<file path="config.mk">
export PLATFORM = asap7
export DESIGN_NAME = fb_port_arbiter_flat
export DESIGN_NICKNAME = d
export VERILOG_FILES = /design/src/rtl/fb_port_arbiter_pkg.sv /design/src/rtl/fb_port_arbiter_if.sv /design/src/rtl/fb_port_arbiter_wr_fifo.sv /design/src/rtl/fb_port_arbiter.sv /design/src/flat_wrapper.sv
export SDC_FILE = /design/constraint.sdc
export NUM_CORES = 1
export LEC_CHECK = 0
export BUFFER_PORTS_ARGS = -buffer_cell BUFx4_ASAP7_75t_R
export CAP_MARGIN = 20
export CORE_MARGIN = 0.5
export CORE_UTILIZATION = 45
export CORNER = BC
export CTS_CLUSTER_DIAMETER = 25
export CTS_CLUSTER_SIZE = 30
export DETAILED_ROUTE_END_ITERATION = 12
export GPL_ROUTABILITY_DRIVEN = 0
export PLACE_DENSITY = 0.66
export SLEW_MARGIN = 10
export SYNTH_ARGS = -nofsm -noshare
export SYNTH_HDL_FRONTEND = slang
export SYNTH_SLANG_ARGS = --single-unit
</file>
<file path="constraint.sdc">
# times in ps, capacitances in fF
create_clock -name clk_25mhz -period 530 [get_ports clk_25mhz]
set_clock_uncertainty 20 [all_clocks]
set_input_delay 53 -clock clk_25mhz [delete_from_list [all_inputs] [get_ports clk_25mhz]]
set_output_delay 53 -clock clk_25mhz [all_outputs]
set_load 2 [all_outputs]
</file>
<file path="src/rtl/fb_port_arbiter_pkg.sv">
// rtl/fb_port_arbiter_pkg.sv - shared frame-buffer geometry, widths and grant encodings
package fb_port_arbiter_pkg;

    localparam int FB_WIDTH   = 200;
    localparam int FB_HEIGHT  = 164;
    localparam int FB_DEPTH   = FB_WIDTH * FB_HEIGHT;
    localparam int ADDR_W     = 16;
    localparam int DATA_W     = 8;
    localparam int FIFO_DEPTH = 4;
    localparam int LEVEL_W    = $clog2(FIFO_DEPTH) + 1;

    typedef enum logic [1:0] {
        GNT_NONE = 2'd0,
        GNT_RD   = 2'd1,
        GNT_WR   = 2'd2
    } grant_t;

    typedef struct packed {
        logic [ADDR_W-1:0] addr;
        logic [DATA_W-1:0] data;
    } wr_req_t;

    function automatic logic addr_in_range(input logic [ADDR_W-1:0] a);
        return 32'(a) < FB_DEPTH;
    endfunction

endpackage

</file>
<file path="src/rtl/fb_port_arbiter_if.sv">
// rtl/fb_port_arbiter_if.sv - display read, pixel writer and RAM signals of the arbiter
interface fb_port_arbiter_if;
    import fb_port_arbiter_pkg::*;

    logic                vga_rd_en;
    logic [ADDR_W-1:0]   vga_rd_addr;
    logic [DATA_W-1:0]   vga_rd_data;
    logic                vga_rd_valid;
    logic                wr_valid;
    logic                wr_ready;
    logic [ADDR_W-1:0]   wr_addr;
    logic [DATA_W-1:0]   wr_data;
    logic                ram_en;
    logic                ram_we;
    logic [ADDR_W-1:0]   ram_addr;
    logic [DATA_W-1:0]   ram_wdata;
    logic [DATA_W-1:0]   ram_rdata;
    logic [LEVEL_W-1:0]  fifo_level;
    logic                oob_err;

    modport master (
        output vga_rd_en, vga_rd_addr, wr_valid, wr_addr, wr_data, ram_rdata,
        input  vga_rd_data, vga_rd_valid, wr_ready, ram_en, ram_we, ram_addr,
               ram_wdata, fifo_level, oob_err
    );

    modport slave (
        input  vga_rd_en, vga_rd_addr, wr_valid, wr_addr, wr_data, ram_rdata,
        output vga_rd_data, vga_rd_valid, wr_ready, ram_en, ram_we, ram_addr,
               ram_wdata, fifo_level, oob_err
    );

endinterface

</file>
<file path="src/rtl/fb_port_arbiter_wr_fifo.sv">
// rtl/fb_port_arbiter_wr_fifo.sv - synchronous write queue holding {addr,data} requests
module fb_wr_fifo
    import fb_port_arbiter_pkg::*;
#(
    parameter int DEPTH = FIFO_DEPTH
) (
    input  logic                clk,
    input  logic                rst,
    input  logic                push,
    input  wr_req_t             push_data,
    input  logic                pop,
    output wr_req_t             head,
    output logic                full,
    output logic                empty,
    output logic [LEVEL_W-1:0]  level
);

    localparam int PTR_W = $clog2(DEPTH);

    wr_req_t            mem [DEPTH];
    logic [PTR_W-1:0]   wr_ptr;
    logic [PTR_W-1:0]   rd_ptr;
    logic [LEVEL_W-1:0] count;
    logic               push_ok;
    logic               pop_ok;

    assign full    = (count == LEVEL_W'(DEPTH));
    assign empty   = (count == '0);
    assign push_ok = push && !full;
    assign pop_ok  = pop && !empty;
    assign head    = mem[rd_ptr];
    assign level   = count;

    always_ff @(posedge clk) begin
        if (push_ok) begin
            mem[wr_ptr] <= push_data;
        end
    end

    always_ff @(posedge clk) begin
        if (rst) begin
            wr_ptr <= '0;
            rd_ptr <= '0;
            count  <= '0;
        end else begin
            if (push_ok) begin
                wr_ptr <= wr_ptr + PTR_W'(1);
            end
            if (pop_ok) begin
                rd_ptr <= rd_ptr + PTR_W'(1);
            end
            count <= count + LEVEL_W'(push_ok) - LEVEL_W'(pop_ok);
        end
    end

endmodule

</file>
<file path="src/rtl/fb_port_arbiter.sv">
// rtl/fb_port_arbiter.sv - single-port frame-buffer arbiter, display reads over queued writes
module fb_port_arbiter
    import fb_port_arbiter_pkg::*;
(
    input  logic             clk_25mhz,
    input  logic             rst,
    fb_port_arbiter_if.slave bus
);

    grant_t              grant;
    wr_req_t             head;
    wr_req_t             push_req;
    logic                full;
    logic                empty;
    logic [LEVEL_W-1:0]  level;
    logic                handshake;
    logic                in_range;
    logic                push;
    logic                pop;

    logic                ram_en_q;
    logic                ram_we_q;
    logic [ADDR_W-1:0]   ram_addr_q;
    logic [DATA_W-1:0]   ram_wdata_q;
    logic [1:0]          rd_pipe;
    logic                rd_valid_q;
    logic [DATA_W-1:0]   rd_data_q;
    logic                oob_q;

    // Out-of-range writes still complete the handshake so the writer never stalls on them.
    assign handshake = bus.wr_valid && bus.wr_ready;
    assign in_range  = addr_in_range(bus.wr_addr);
    assign push      = handshake && in_range;
    assign push_req  = '{addr: bus.wr_addr, data: bus.wr_data};
    assign pop       = (grant == GNT_WR);

    fb_wr_fifo #(.DEPTH(FIFO_DEPTH)) u_wr_fifo (
        .clk       (clk_25mhz),
        .rst       (rst),
        .push      (push),
        .push_data (push_req),
        .pop       (pop),
        .head      (head),
        .full      (full),
        .empty     (empty),
        .level     (level)
    );

    always_comb begin
        grant = GNT_NONE;
        if (bus.vga_rd_en) begin
            grant = GNT_RD;
        end else if (!empty) begin
            grant = GNT_WR;
        end
    end

    always_ff @(posedge clk_25mhz) begin
        if (rst) begin
            ram_en_q    <= 1'b0;
            ram_we_q    <= 1'b0;
            ram_addr_q  <= '0;
            ram_wdata_q <= '0;
            rd_pipe     <= '0;
            rd_valid_q  <= 1'b0;
            rd_data_q   <= '0;
            oob_q       <= 1'b0;
        end else begin
            case (grant)
                GNT_RD: begin
                    ram_en_q   <= 1'b1;
                    ram_we_q   <= 1'b0;
                    ram_addr_q <= bus.vga_rd_addr;
                end
                GNT_WR: begin
                    ram_en_q    <= 1'b1;
                    ram_we_q    <= 1'b1;
                    ram_addr_q  <= head.addr;
                    ram_wdata_q <= head.data;
                end
                default: begin
                    ram_en_q <= 1'b0;
                    ram_we_q <= 1'b0;
                end
            endcase
            // rd_pipe[1] marks the cycle in which ram_rdata carries the requested pixel.
            rd_pipe    <= {rd_pipe[0], (grant == GNT_RD)};
            rd_valid_q <= rd_pipe[1];
            if (rd_pipe[1]) begin
                rd_data_q <= bus.ram_rdata;
            end
            if (handshake && !in_range) begin
                oob_q <= 1'b1;
            end
        end
    end

    assign bus.wr_ready     = !full;
    assign bus.fifo_level   = level;
    assign bus.ram_en       = ram_en_q;
    assign bus.ram_we       = ram_we_q;
    assign bus.ram_addr     = ram_addr_q;
    assign bus.ram_wdata    = ram_wdata_q;
    assign bus.vga_rd_valid = rd_valid_q;
    assign bus.vga_rd_data  = rd_data_q;
    assign bus.oob_err      = oob_q;

endmodule

</file>
<file path="src/flat_wrapper.sv">
// flat-port wrapper written by rule: the top's interface ports become plain ports
module fb_port_arbiter_flat import fb_port_arbiter_pkg::*;
  (clk_25mhz, rst, bus_vga_rd_en, bus_vga_rd_addr, bus_wr_valid, bus_wr_addr, bus_wr_data, bus_ram_rdata, bus_vga_rd_data, bus_vga_rd_valid, bus_wr_ready, bus_ram_en, bus_ram_we, bus_ram_addr, bus_ram_wdata, bus_fifo_level, bus_oob_err);
  fb_port_arbiter_if bus_i ();
  input  logic clk_25mhz;
  input  logic rst;
  input wire logic [$bits(bus_i.vga_rd_en)-1:0] bus_vga_rd_en;
  input wire logic [$bits(bus_i.vga_rd_addr)-1:0] bus_vga_rd_addr;
  input wire logic [$bits(bus_i.wr_valid)-1:0] bus_wr_valid;
  input wire logic [$bits(bus_i.wr_addr)-1:0] bus_wr_addr;
  input wire logic [$bits(bus_i.wr_data)-1:0] bus_wr_data;
  input wire logic [$bits(bus_i.ram_rdata)-1:0] bus_ram_rdata;
  output wire logic [$bits(bus_i.vga_rd_data)-1:0] bus_vga_rd_data;
  output wire logic [$bits(bus_i.vga_rd_valid)-1:0] bus_vga_rd_valid;
  output wire logic [$bits(bus_i.wr_ready)-1:0] bus_wr_ready;
  output wire logic [$bits(bus_i.ram_en)-1:0] bus_ram_en;
  output wire logic [$bits(bus_i.ram_we)-1:0] bus_ram_we;
  output wire logic [$bits(bus_i.ram_addr)-1:0] bus_ram_addr;
  output wire logic [$bits(bus_i.ram_wdata)-1:0] bus_ram_wdata;
  output wire logic [$bits(bus_i.fifo_level)-1:0] bus_fifo_level;
  output wire logic [$bits(bus_i.oob_err)-1:0] bus_oob_err;
  assign bus_i.vga_rd_en = bus_vga_rd_en;
  assign bus_i.vga_rd_addr = bus_vga_rd_addr;
  assign bus_i.wr_valid = bus_wr_valid;
  assign bus_i.wr_addr = bus_wr_addr;
  assign bus_i.wr_data = bus_wr_data;
  assign bus_i.ram_rdata = bus_ram_rdata;
  assign bus_vga_rd_data = bus_i.vga_rd_data;
  assign bus_vga_rd_valid = bus_i.vga_rd_valid;
  assign bus_wr_ready = bus_i.wr_ready;
  assign bus_ram_en = bus_i.ram_en;
  assign bus_ram_we = bus_i.ram_we;
  assign bus_ram_addr = bus_i.ram_addr;
  assign bus_ram_wdata = bus_i.ram_wdata;
  assign bus_fifo_level = bus_i.fifo_level;
  assign bus_oob_err = bus_i.oob_err;
  fb_port_arbiter u_core (.clk_25mhz(clk_25mhz), .rst(rst), .bus(bus_i));
endmodule
</file>
* Yosys cells after proc, flatten, opt, wreduce, memory -nomap -nowiden *
Memory sizes are Yosys's and may differ from the RTL's. A register that Yosys moved wholly into a read port is not among the register bits.
Index checks and enable logic that the tools add are counted.

cells by class
  $add $sub $neg = 4
  magnitude comparators = 1
  equal/unequal tests = 3
  mux-type cells = 9
  reduce and logical (&&, ||, !) cells = 11

operator list
  kind                                                 count
  one-hot mux 16 bit (2 select lines)                  1
  less-than comparator 16 bit, second input constant   1
  2-to-1 mux 2 bit                                     4
  logical AND 1 bit                                    5
  adder 2 x 1 -> 2 bit, second input constant          2
  2-to-1 mux 1 bit                                     4
  adder 3 x 1 -> 3 bit                                 1
  equality test 3 bit, second input constant           1
  zero test 1 bit                                      3
  zero test 3 bit                                      1
  subtractor 3 x 1 -> 3 bit                            1
  equality test 2 x 1 -> 1 bit, second input constant  1
  equality test 2 bit, second input constant           1
  nonzero test 2 bit                                   1
  OR reduction 2 bit                                   1

storage, ports and cells
  flip-flop bits (word level) = 45
  memory bits (writable) = 96
  logic and storage cells = 40
  memories kept = 1

memories
  name                  depth  bits a word  rd ports  clocked after Yosys merged registers in  write ports  RTL line                       text
  u_core.u_wr_fifo.mem  4      24           1         1                                        1            fb_port_arbiter_wr_fifo.sv:20  wr_req_t mem [DEPTH];

* Longest topological paths before layout *
Gate-level depths: netlist of run 1.

  word-level depth = 7
  gate-level depth with buffers = 7
  depth with buffers taken out = 5

* By module *
From an unflattened synthesis of run 1, not the netlist that was laid out.

second synthesis, totals
  cell total of the unflattened synthesis = 778
  area, all modules = 95.776 um2

by module, submodules not included
  module           instances  cells an instance  area an instance (um2)  seq. area each (um2)
  fb_wr_fifo       1          578                71.209                  30.618
  fb_port_arbiter  1          200                24.567                  11.081

* Worst setup path after synthesis of run 1 *
Ideal clock, no wire load.

  path kind = input to register
  from = input port bus_wr_addr[5]
  to = memory u_core.u_wr_fifo.mem[3][10] in the netlist's numbering
  library setup time = 15.1 ps
  arrival time = 192.6 ps
  required time = 494.9 ps
  setup slack = 302.4 ps
  stages = 6
  path buffers = 1
  cell sequence = OR4x1 -> OA31x2 -> OR4x1 -> BUFx3 -> NAND2x1 -> OA21x2

on the way
  longest elaborated chain between the ends = 5

RTL lines
  what                                    RTL line                       text
  from (decl)                             flat_wrapper.sv:10             input wire logic [$bits(bus_i.wr_addr)-1:0] bus_wr_addr;
  less-than comparator 16 bit             fb_port_arbiter_pkg.sv:24      return 32'(a) < FB_DEPTH;
  logical AND 1 bit                       fb_port_arbiter.sv:33          assign push = handshake && in_range;
  logical AND 1 bit                       fb_port_arbiter_wr_fifo.sv:29  assign push_ok = push && !full;
  2-to-1 mux 1 bit                        fb_port_arbiter_wr_fifo.sv:35  if (push_ok) begin
  2-to-1 mux 1 bit (implied by the code)  fb_port_arbiter_wr_fifo.sv:36  mem[wr_ptr] <= push_data;
  to (decl)                               fb_port_arbiter_wr_fifo.sv:20

No other way between the ends.

==> results of run 1 <==
==> through the flow <==
stage / cells / power [mW] / utilization (%)
3_3_place_gp: 886 / 0.890 / 49.6
6_report: 952 / 1.28 / 53.2
2_1_floorplan: 735 / 0.841 / -
4_1_cts: 952 / 1.28 / 53.2
5_1_grt: 952 / 1.31 / 53.2
3_5_place_dp: 886 / 0.893 / 49.6
==> kinds of logic (layout without fill, tap and decap cells) <==
family	count (synthesis)	in the layout	share of synthesized area (%)
and+or+nand+nor	257	257	24.0
AOI/OAI and AO/OA	187	187	21.7
buffers and inverters	145	256	9.48
DFF	143	143	44.3
xor gates and xnor gates	3	3	0.511
==> worst reg2reg max path, delay by kind of cell (launching register included) <==
family,cells,stage delay (ps)
and+or+nand+nor,2,41
buffers and inverters,1,79
DFF,1,91
AOI/OAI and AO/OA,2,80
==> per-layer routing <==
layer / GRT usage (%) / vias to the layer above / wire length, um
M2: 21.3 / 3330 / 733
M7: 0 / - / 0
M6: 0 / 0 / 0
M5: 2.73 / 0 / 42
M1: - / 2586 / -
M3: 17.0 / 257 / 801
M4: 2.04 / 52 / 117
==> final cells by class <==
cell class	count	area, um2	share of cell area (%)
Multi-Input combinational cell	447	43.5	39.7
Sequential cell	143	41.7	38.0
Timing Repair Buffer	132	12.4	11.3
Clock buffer	28	4.68	4.27
Inverter	93	4.07	3.71
Tap cell	106	3.09	2.82
Clock inverter	3	0.219	0.199
==> power by group through the flow <==
stage	Sequential, mW	Combinational, mW	Clock (mW)
4_1_cts	0.585	0.304	0.393
5_1_grt	0.589	0.317	0.405
3_5_place_dp	0.597	0.296	0
3_3_place_gp	0.596	0.294	0
2_1_floorplan	0.588	0.253	0
6_report	0.584	0.303	0.389
==> registers in the layout, summed over array words and instances, names as in the netlist, named ones only <==
| name | cells |
|---|---|
| u_core.bus.vga_rd_data | 8 |
| u_core.bus.oob_err | 1 |
| u_core.u_wr_fifo.wr_ptr | 2 |
| u_core.u_wr_fifo.mem | 96 |
| u_core.bus.ram_addr | 16 |
| u_core.bus.vga_rd_valid | 1 |
| u_core.u_wr_fifo.rd_ptr | 2 |
| u_core.u_wr_fifo.level | 3 |
| u_core.bus.ram_we | 1 |
| u_core.bus.ram_wdata | 8 |
| u_core.rd_pipe | 2 |
| u_core.bus.ram_en | 1 |
==> cell usage after synthesis, drive strengths merged <==
library cell  number
AND2              20
AND3              20
AND4               2
AO21               2
AO31               1
AOI21              2
AOI211             1
BUF               52
DFFHQN           143
INV               93
NAND2            172
NOR2               6
OA21             112
OA211             64
OA31               1
OAI21              4
OR2                5
OR3               24
OR4                8
XNOR2              2
XOR2               1
==> worst max-delay path by stage <==
stage / startpoint / endpoint
after global routing: flop / u_core.bus.ram_addr[3]
after floorplan: bus_wr_addr[5] / u_core.u_wr_fifo.mem[3][10]
after CTS: flop / u_core.bus.ram_addr[2]
final: flop / u_core.bus.ram_addr[2]
after global placement: bus_wr_addr[5] / u_core.u_wr_fifo.mem[3][15]
after detailed placement: bus_wr_addr[9] / u_core.u_wr_fifo.mem[3][13]
==> impl_metrics.json, run 1 <==
{
  "p_sw_share_pct": 25.7,
  "routed_via_density": 6.54,
  "drt_wl_total_um": 1700,
  "crit_cells": 5,
  "p_per_area_nw_per_um2": 11600,
  "path_clk_slew_ps": 11,
  "syn_inst": 735,
  "mostFrequentLayoutCell": "NAND2x1",
  "hp-start": "bus_vga_rd_addr[7]",
  "grt_pass1_vias": 5878,
  "hold_buffers": 35,
  "arrival_ps": 351,
  "die_area_um2": 239,
  "finish.instance_area_um2": 110,
  "p_seq_share_pct": 45.8,
  "io_buffers": 91,
  "drv_slew": 0,
  "hold_path_class": "in -> reg",
  "cts_setup_buffers": 0,
  "cts_root_buf": "BUFx4",
  "slew_headroom_pct": 40.8,
  "clock_sinks": 143,
  "dpl.hpwl_um": 1100,
  "preCtsSetupSlack_ps": 187,
  "synthTopCellsByArea": "DFFHQNx1 (44%), NAND2x1 (16%), OA21x2 (12%)",
  "rr_endpoint": "u_core.bus.ram_addr[2]",
  "cts_max_level": 4,
  "grt_setup_unrepaired": "false",
  "cts-resized-gates": 0,
  "drc": 0,
  "crit_path_end_kind": "flop",
  "crit_slowest_cell": "DFFHQNx1",
  "gr-usage-all-layers_pct": 8.82,
  "netlist_area_um2": 94.1,
  "area_growth_pct": 16.5,
  "tightest_slew_ps": 189,
  "ys_seq_area_share_pct": 44.3,
  "start_util_pct": 45.6,
  "tns_ps": 0,
  "fillers": 1049,
  "reg2regPathDepth": 5,
  "cap_violations": 0,
  "syn_area_per_cell_um2": 0.128,
  "internal-power_mw": 0.948,
  "min_to": "u_core.bus.ram_addr[7]",
  "finalSetupViolCount": 0,
  "path_cells": "INVx1 > OA211x2 > OR3x1 > AND3x1 > OA21x2",
  "cp_top_family": "flip-flops",
  "ant_nets": 0,
  "max-clock-path-buffers": 2,
  "path_class": "reg -> reg",
  "leakagePower_nw": 71.0,
  "drtPass1Iterations": 4,
  "synth_seq_cells": 143,
  "status": "complete, no violations",
  "vias": 6225,
  "period_share_pct": 59.2,
  "synth_top_area_share_pct": 44.3,
  "clk_latency_ps": 62,
  "pwr-share-comb_pct": 23.7,
  "slowest_delay_ps": 91,
  "critPathMaxFanout": 25,
  "drive_gt1_share_pct": 43.7,
  "die_x_um": 15.5,
  "fmax_mhz": 3190,
  "synth_cell_type_count": 24,
  "hold_viol": 0,
  "final_nets": 886,
  "yosysTopAreaCell": "DFFHQNx1",
  "drtIter0Drc": 93,
  "grt_pass1_wl_um": 2740,
  "fin_crit_ps": 314,
  "hold_depth": 3,
  "mostFrequentLayoutCells": "NAND2x1 (172), DFFHQNx1 (142), OA21x2 (112)",
  "power.switching_mw": 0.328,
  "syn_nets": 787,
  "fin_ws_ps": 216,
  "required_ps": 567,
  "dpl-instance-area_um2": 102,
  "post_drt_wl_per_cell_um": 1.78,
  "grt-ovfl-total": 0,
  "core-area_um2": 206,
  "yosysWarnings": 1,
  "r2r_setup_slack_ps": 216,
  "crit_path_start_kind": "flop",
  "antenna_cells": 0,
  "hold_slack_ps": 4.08,
  "cts_tree": "done",
  "ios": 92,
  "p_clk_share_pct": 30.5,
  "rows": 53,
  "grt_max_degree": 65,
  "cts_made_buffers": 17,
  "die_y_um": 15.5,
  "crit_buf_inv": 1,
  "irDropWorstVdd_mv": 3.03
}
Note: power is estimated with default switching activity, not from simulation.
==> inputs of run 2 (changes only) <==
--- a/config.mk
+++ b/config.mk
@@ -5,6 +5,7 @@
 export SDC_FILE = /design/constraint.sdc
 export NUM_CORES = 1
 export LEC_CHECK = 0
+export ABC_AREA = 1
 export BUFFER_PORTS_ARGS = -buffer_cell BUFx4_ASAP7_75t_R
 export CAP_MARGIN = 20
 export CORE_MARGIN = 0.5
@@ -14,7 +15,7 @@
 export CTS_CLUSTER_SIZE = 30
 export DETAILED_ROUTE_END_ITERATION = 12
 export GPL_ROUTABILITY_DRIVEN = 0
-export PLACE_DENSITY = 0.66
+export PLACE_DENSITY = 0.69
 export SLEW_MARGIN = 10
 export SYNTH_ARGS = -nofsm -noshare
 export SYNTH_HDL_FRONTEND = slang
==> constraint.sdc (replaced) <==
# times in ps, capacitances in fF
create_clock -name clk_25mhz -period 280 [get_ports clk_25mhz]
set_clock_uncertainty 20 [all_clocks]
set_input_delay 28 -clock clk_25mhz [delete_from_list [all_inputs] [get_ports clk_25mhz]]
set_output_delay 28 -clock clk_25mhz [all_outputs]
set_load 2 [all_outputs]
==> run 2 against run 1 <==
  * Routed wire length grew 8.6%
  * Register-to-register slack lost 200 ps
  * Count of clock-buffer cells in the layout is the same
  * Final area grew 6.5%
  * Cell count grew 8.8%
  * Synthesized cell count shrank 7.5%
  * Core utilization grew 5.9 points
  * Via count grew 8.4%
  * Sequential share of layout area shrank 2.3 points
  * Largest power group unchanged
==> impl_metrics.json, run 2 <==
{
  "hold_viol": 0,
  "cp-startpoint": "u_core.u_wr_fifo.level[0]",
  "slew_headroom_pct": 68.0,
  "synthArstFlopShare_pct": 0,
  "largest_reg_flops": 96,
  "grt_max_degree": 50,
  "die_area_um2": 230,
  "yosysTopAreaCell": "DFFHQNx1",
  "drt_wl_total_um": 1840,
  "r2r_start": "u_core.u_wr_fifo.level[0]",
  "finalNonFillerCells": 1036,
  "drtIter0Drc": 109,
  "p_clk_share_pct": 22.9,
  "drive_gt1_share_pct": 46.1,
  "crit_path_start_kind": "flop",
  "ant_nets": 0,
  "status": "complete, no violations",
  "grt_pass1_wl_um": 3020,
  "synthFlopType": "DFFHQNx1",
  "syn_area_per_cell_um2": 0.133,
  "ys_seq_area_share_pct": 46.1,
  "start_util_pct": 45.7,
  "area_growth_pct": 29.3,
  "mostFrequentLayoutCells": "BUFx2 (166), DFFHQNx1 (143), NAND2x1 (140)",
  "dp_cells": 844,
  "final_nets": 972,
  "period_share_pct": 95.5,
  "die_x_um": 15.2,
  "dpl.hpwl_um": 1130,
  "post_drt_wl_per_cell_um": 1.78,
  "clock_sinks": 143,
  "pwr-share-comb_pct": 35.9,
  "synth_top_area_share_pct": 46.1,
  "clk_latency_ps": 61,
  "hold_slack_ps": 1.83,
  "internal-power_mw": 2.37,
  "grt_setup_unrepaired": "false",
  "grt_busiest_layer": "M2",
  "cts_max_level": 4,
  "synthTopCellsByArea": "DFFHQNx1 (46%), NAND2x1 (14%), OA21x2 (11%)",
  "finalSetupViolCount": 0,
  "syn_nets": 732,
  "netlist_area_um2": 90.4,
  "synth-xor-area-share_pct": 0.177,
  "synth_cell_type_count": 26,
  "cap_violations": 0,
  "rows": 52,
  "tightest_slew_ps": 102,
  "p_sw_share_pct": 29.1,
  "power.switching_mw": 0.972,
  "synth_seq_cells": 143,
  "leakagePower_nw": 74.8,
  "required_ps": 312,
  "cts_made_buffers": 17,
  "syn_inst": 680,
  "antenna_cells": 0,
  "irDropWorstVdd_mv": 7.85,
  "hold_path_class": "in -> reg",
  "routed_via_density": 6.51,
  "path_clk_slew_ps": 11,
  "p_seq_share_pct": 41.2,
  "cts-resized-gates": 0,
  "io_buffers": 91,
  "ios": 92,
  "drv_slew": 0,
  "p_per_area_nw_per_um2": 28600,
  "gr-usage-all-layers_pct": 10.2,
  "dpl-instance-area_um2": 100,
  "synthAdderAreaFrac_pct": 0,
  "path_class": "reg -> reg",
  "synth_comb_area_leader": "compound AO/OA/AOI/OAI gates",
  "final_util_pct": 59.1,
  "cts_setup_buffers": 0,
  "ys_top_cells_by_count": "DFFHQNx1 (143), NAND2x1 (140), OA21x2 (99)",
  "drtPass1Iterations": 4,
  "m4_usage_pct": 2.61,
  "crit_path_end_kind": "flop",
  "yosysMostFrequentCell": "DFFHQNx1",
  "reg2regPathDepth": 9,
  "cts_root_buf": "BUFx4",
  "cts_tree": "done",
  "grt_pass1_vias": 6617,
  "grt-ovfl-total": 0,
  "fmax_mhz": 3740,
  "fin_crit_ps": 267,
  "synthSimpleGateAreaFrac_pct": 19.1,
  "vias": 6746,
  "arrival_ps": 299,
  "tns_ps": 0,
  "drc": 0,
  "grt_use_m2_pct": 23.2,
  "die_y_um": 15.2,
  "m3_usage_pct": 21.1,
  "critPathMaxFanout": 48,
  "finish.instance_area_um2": 117,
  "yosysWarnings": 1,
  "hold_depth": 4,
  "core-area_um2": 198,
  "hp-start": "bus_vga_rd_en",
  "synth_compound_area_share_pct": 26.9,
  "mostFrequentLayoutCell": "BUFx2",
  "largest-register": "u_core.u_wr_fifo.mem",
  "max-clock-path-buffers": 2
}
[run 2: worst max-delay path, stage by stage, from the launching register on]
cell and delay [ps]:
DFFHQNx1 51, AND2x4 26, NAND2x2 9, AND2x4 18, INVx3 10, OR4x1 30, BUFx6f 26, NAND2x1 18
OA21x2 18, BUFx2 13
[run 2: cell type report]
class	count	area, um2
Fill cell	981	81.0
Multi-Input combinational cell	431	41.7
Sequential cell	143	41.7
Timing Repair Buffer	268	22.7
Clock buffer	28	4.87
Tap cell	104	3.03
Inverter	59	2.62
Clock inverter	3	0.219
[run 2: layer usage]
layer / vias up / wire, um
M7: - / 0
M6: 0 / 0
M5: 0 / 40
M4: 63 / 145
M3: 307 / 918
M2: 3629 / 736
M1: 2747 / -
[run 2: metrics by stage]
step                      setup slack (ps)  total power [mW]
final                                 12.6              3.34
after floorplan                       49.1              2.28
after detailed placement              33.6              2.49
after CTS                             23.3              3.34
after global routing                  12.9              3.44
after global placement                37.2              2.47
[run 2: what timing repair did]
item / 4_1_cts / 5_1_grt
hold endpoints to repair: 136 / 0
hold buffers: 161 / 0
setup endpoints to repair: 0 / 0
[run 2: logic make-up (layout without fill, tap and decap cells)]
group / count (synthesis) / after routing
flops: 143 / 143
compound gates: 240 / 240
simple gates: 190 / 190
xor+xnor: 1 / 1
buf+inv: 106 / 358
[run 2: final timing paths]
kind,end,slack [ps]
min reg2reg,u_core.rd_pipe[1],13
max,u_core.u_wr_fifo.mem[0][7],13
max reg2reg,u_core.u_wr_fifo.mem[0][7],13
min,u_core.rd_pipe[0],2
[run 2: power by group through the flow]
stage	clock network (mW)	registers (mW)	logic (mW)
floorplan	0	1.38	0.899
global placement	0	1.40	1.08
detailed placement	0	1.40	1.09
CTS	0.771	1.38	1.20
global route	0.795	1.39	1.25
finish	0.765	1.38	1.20
==> inputs of run 3 (changes only) <==
--- a/config.mk
+++ b/config.mk
@@ -15,7 +15,9 @@
 export CTS_CLUSTER_SIZE = 30
 export DETAILED_ROUTE_END_ITERATION = 12
 export GPL_ROUTABILITY_DRIVEN = 0
+export HOLD_SLACK_MARGIN = 15.0
 export PLACE_DENSITY = 0.69
+export SKIP_LAST_GASP = 1
 export SLEW_MARGIN = 10
 export SYNTH_ARGS = -nofsm -noshare
 export SYNTH_HDL_FRONTEND = slang
==> run 3 against run 2 <==
  * Worst setup slack worse by 0.41 ps
  * Largest power group unchanged
  * Core utilization up 2.2 points
  * Power up 1.4%
  * Via count up 4.4%
==> impl_metrics.json, run 3 (same netlist as run 2, synthesis figures left out) <==
{
  "cts_tree": "done",
  "mostFrequentLayoutCells": "BUFx2 (226), DFFHQNx1 (143), NAND2x1 (140)",
  "cts_made_buffers": 17,
  "crit_slowest_cell": "DFFHQNx1",
  "finalNonFillerCells": 1096,
  "grt_pass1_wl_um": 3050,
  "fmax_mhz": 3730,
  "grt_setup_unrepaired": "false",
  "pwr-share-comb_pct": 36.8,
  "internal-power_mw": 2.40,
  "reg2regPathDepth": 9,
  "crit_buf_inv": 3,
  "grt_pass1_vias": 6676,
  "p_seq_share_pct": 40.6,
  "cts-resized-gates": 0,
  "p_clk_share_pct": 22.6,
  "antenna_cells": 0,
  "irDropWorstVdd_mv": 7.86,
  "drc": 0,
  "p_per_area_nw_per_um2": 27900,
  "drt_wl_total_um": 1910,
  "drive_gt1_share_pct": 49.4,
  "start_util_pct": 45.7,
  "tns_ps": 0,
  "critPathMaxFanout": 48,
  "crit_path_start_kind": "flop",
  "multi_input_area_um2": 41.7,
  "ant_nets": 0,
  "final_util_pct": 61.3,
  "path_class": "reg -> reg",
  "cp-endpoint": "u_core.u_wr_fifo.mem[0][7]",
  "die_y_um": 15.2,
  "largest_reg_flops": 96,
  "cp-startpoint": "u_core.u_wr_fifo.level[0]",
  "gr-usage-all-layers_pct": 10.3,
  "io_buffers": 91,
  "arrival_ps": 300,
  "hold_buffers": 179,
  "crit_path_end_kind": "flop",
  "path_clk_slew_ps": 11,
  "drtIter0Drc": 107,
  "cts_root_buf": "BUFx4",
  "core-area_um2": 198,
  "drtPass1Iterations": 4,
  "routed_via_density": 6.43,
  "cap_violations": 0,
  "preCtsSetupSlack_ps": 33.6,
  "vias": 7044,
  "required_ps": 312,
  "dp_cells": 844,
  "mostFrequentLayoutCell": "BUFx2",
  "grt-ovfl-total": 0,
  "cp_top_family": "simple AND/OR/NAND/NOR gates",
  "r2r_setup_slack_ps": 12,
  "hold_slack_ps": 15.3,
  "hold_viol": 0,
  "power.switching_mw": 0.985,
  "tightest_slew_ps": 103,
  "fin_crit_ps": 268,
  "drt-m2-wl_um": 740,
  "crit_cells": 9,
  "ios": 92,
  "dpl.hpwl_um": 1130,
  "finish.instance_area_um2": 121,
  "power.total_mw": 3.38,
  "wl_m3_um": 969,
  "regArea_um2": 41.7,
  "clock_sinks": 143,
  "hold_path_class": "in -> reg",
  "fin_ws_ps": 12.2,
  "period_share_pct": 95.6,
  "wl_m4_um": 154,
  "slowest_delay_ps": 51,
  "rows": 52,
  "grt_max_degree": 50,
  "finalSetupViolCount": 0,
  "largest-register": "u_core.u_wr_fifo.mem",
  "die_area_um2": 230,
  "post_drt_wl_per_cell_um": 1.75,
  "cts_max_level": 4,
  "hp-start": "bus_vga_rd_en",
  "drv_slew": 0,
  "area_growth_pct": 34.2,
  "path_common_cell": "AND2x4",
  "leakagePower_nw": 77.5,
  "status": "complete, no violations",
  "final_nets": 1032,
  "cts_setup_buffers": 0,
  "p_sw_share_pct": 29.1,
  "rr_endpoint": "u_core.u_wr_fifo.mem[0][7]",
  "r2r_start": "u_core.u_wr_fifo.level[0]",
  "die_x_um": 15.2,
  "path_cells": "AND2x4 > NAND2x2 > AND2x4 > INVx3 > OR4x1 > BUFx6f > NAND2x1 > OA21x2 > BUFx2",
  "max-clock-path-buffers": 2,
  "slew_headroom_pct": 67.9,
  "fillers": 983,
  "dpl-instance-area_um2": 100,
  "clk_latency_ps": 60
}
-- run 3: changes by cell type in the layout (fill, tap and decap cells not counted), sizes merged --
| cell | before | now |
|---|---|---|
| BUF | 296 | 356 |
-- run 3: worst min-delay path by stage --
stage | cells past startpoint | end
CTS | 3 | u_core.bus.ram_addr[5]
finish | 5 | u_core.rd_pipe[0]
global route | 6 | u_core.u_wr_fifo.mem[3][11]
floorplan | 1 | u_core.rd_pipe[1]
global placement | 1 | u_core.rd_pipe[1]
detailed placement | 1 | u_core.rd_pipe[1]
-- run 3: worst min-delay path: cells and delay by family --
kind	cells	cell delay, ps
AND/OR/NAND/NOR	1	21
buffers and inverters	4	52
-- run 3: metal layers --
layer / share of wire [%] / vias up / GRT usage, %
M4: 8.1 / 66 / 2.69
M3: 51 / 326 / 21.6
M2: 39 / 3785 / 23.2
M7: 0 / - / 0
M6: 0 / 0 / 0
M1: - / 2867 / -
M5: 2.5 / 0 / 2.65
-- run 3: layout make-up --
cell class	count	area share, %
Clock buffer	28	4.02
Clock inverter	3	0.180
Inverter	59	2.16
Multi-Input combinational cell	431	34.4
Sequential cell	143	34.4
Tap cell	104	2.50
Timing Repair Buffer	328	22.3
-- run 3: power groups by stage --
stage | sequential [mW] | clock (mW) | combinational, mW
6_report | 1.38 | 0.765 | 1.24
5_1_grt | 1.39 | 0.795 | 1.30
4_1_cts | 1.38 | 0.771 | 1.21
3_5_place_dp | 1.40 | 0 | 1.09
3_3_place_gp | 1.40 | 0 | 1.08
2_1_floorplan | 1.38 | 0 | 0.899
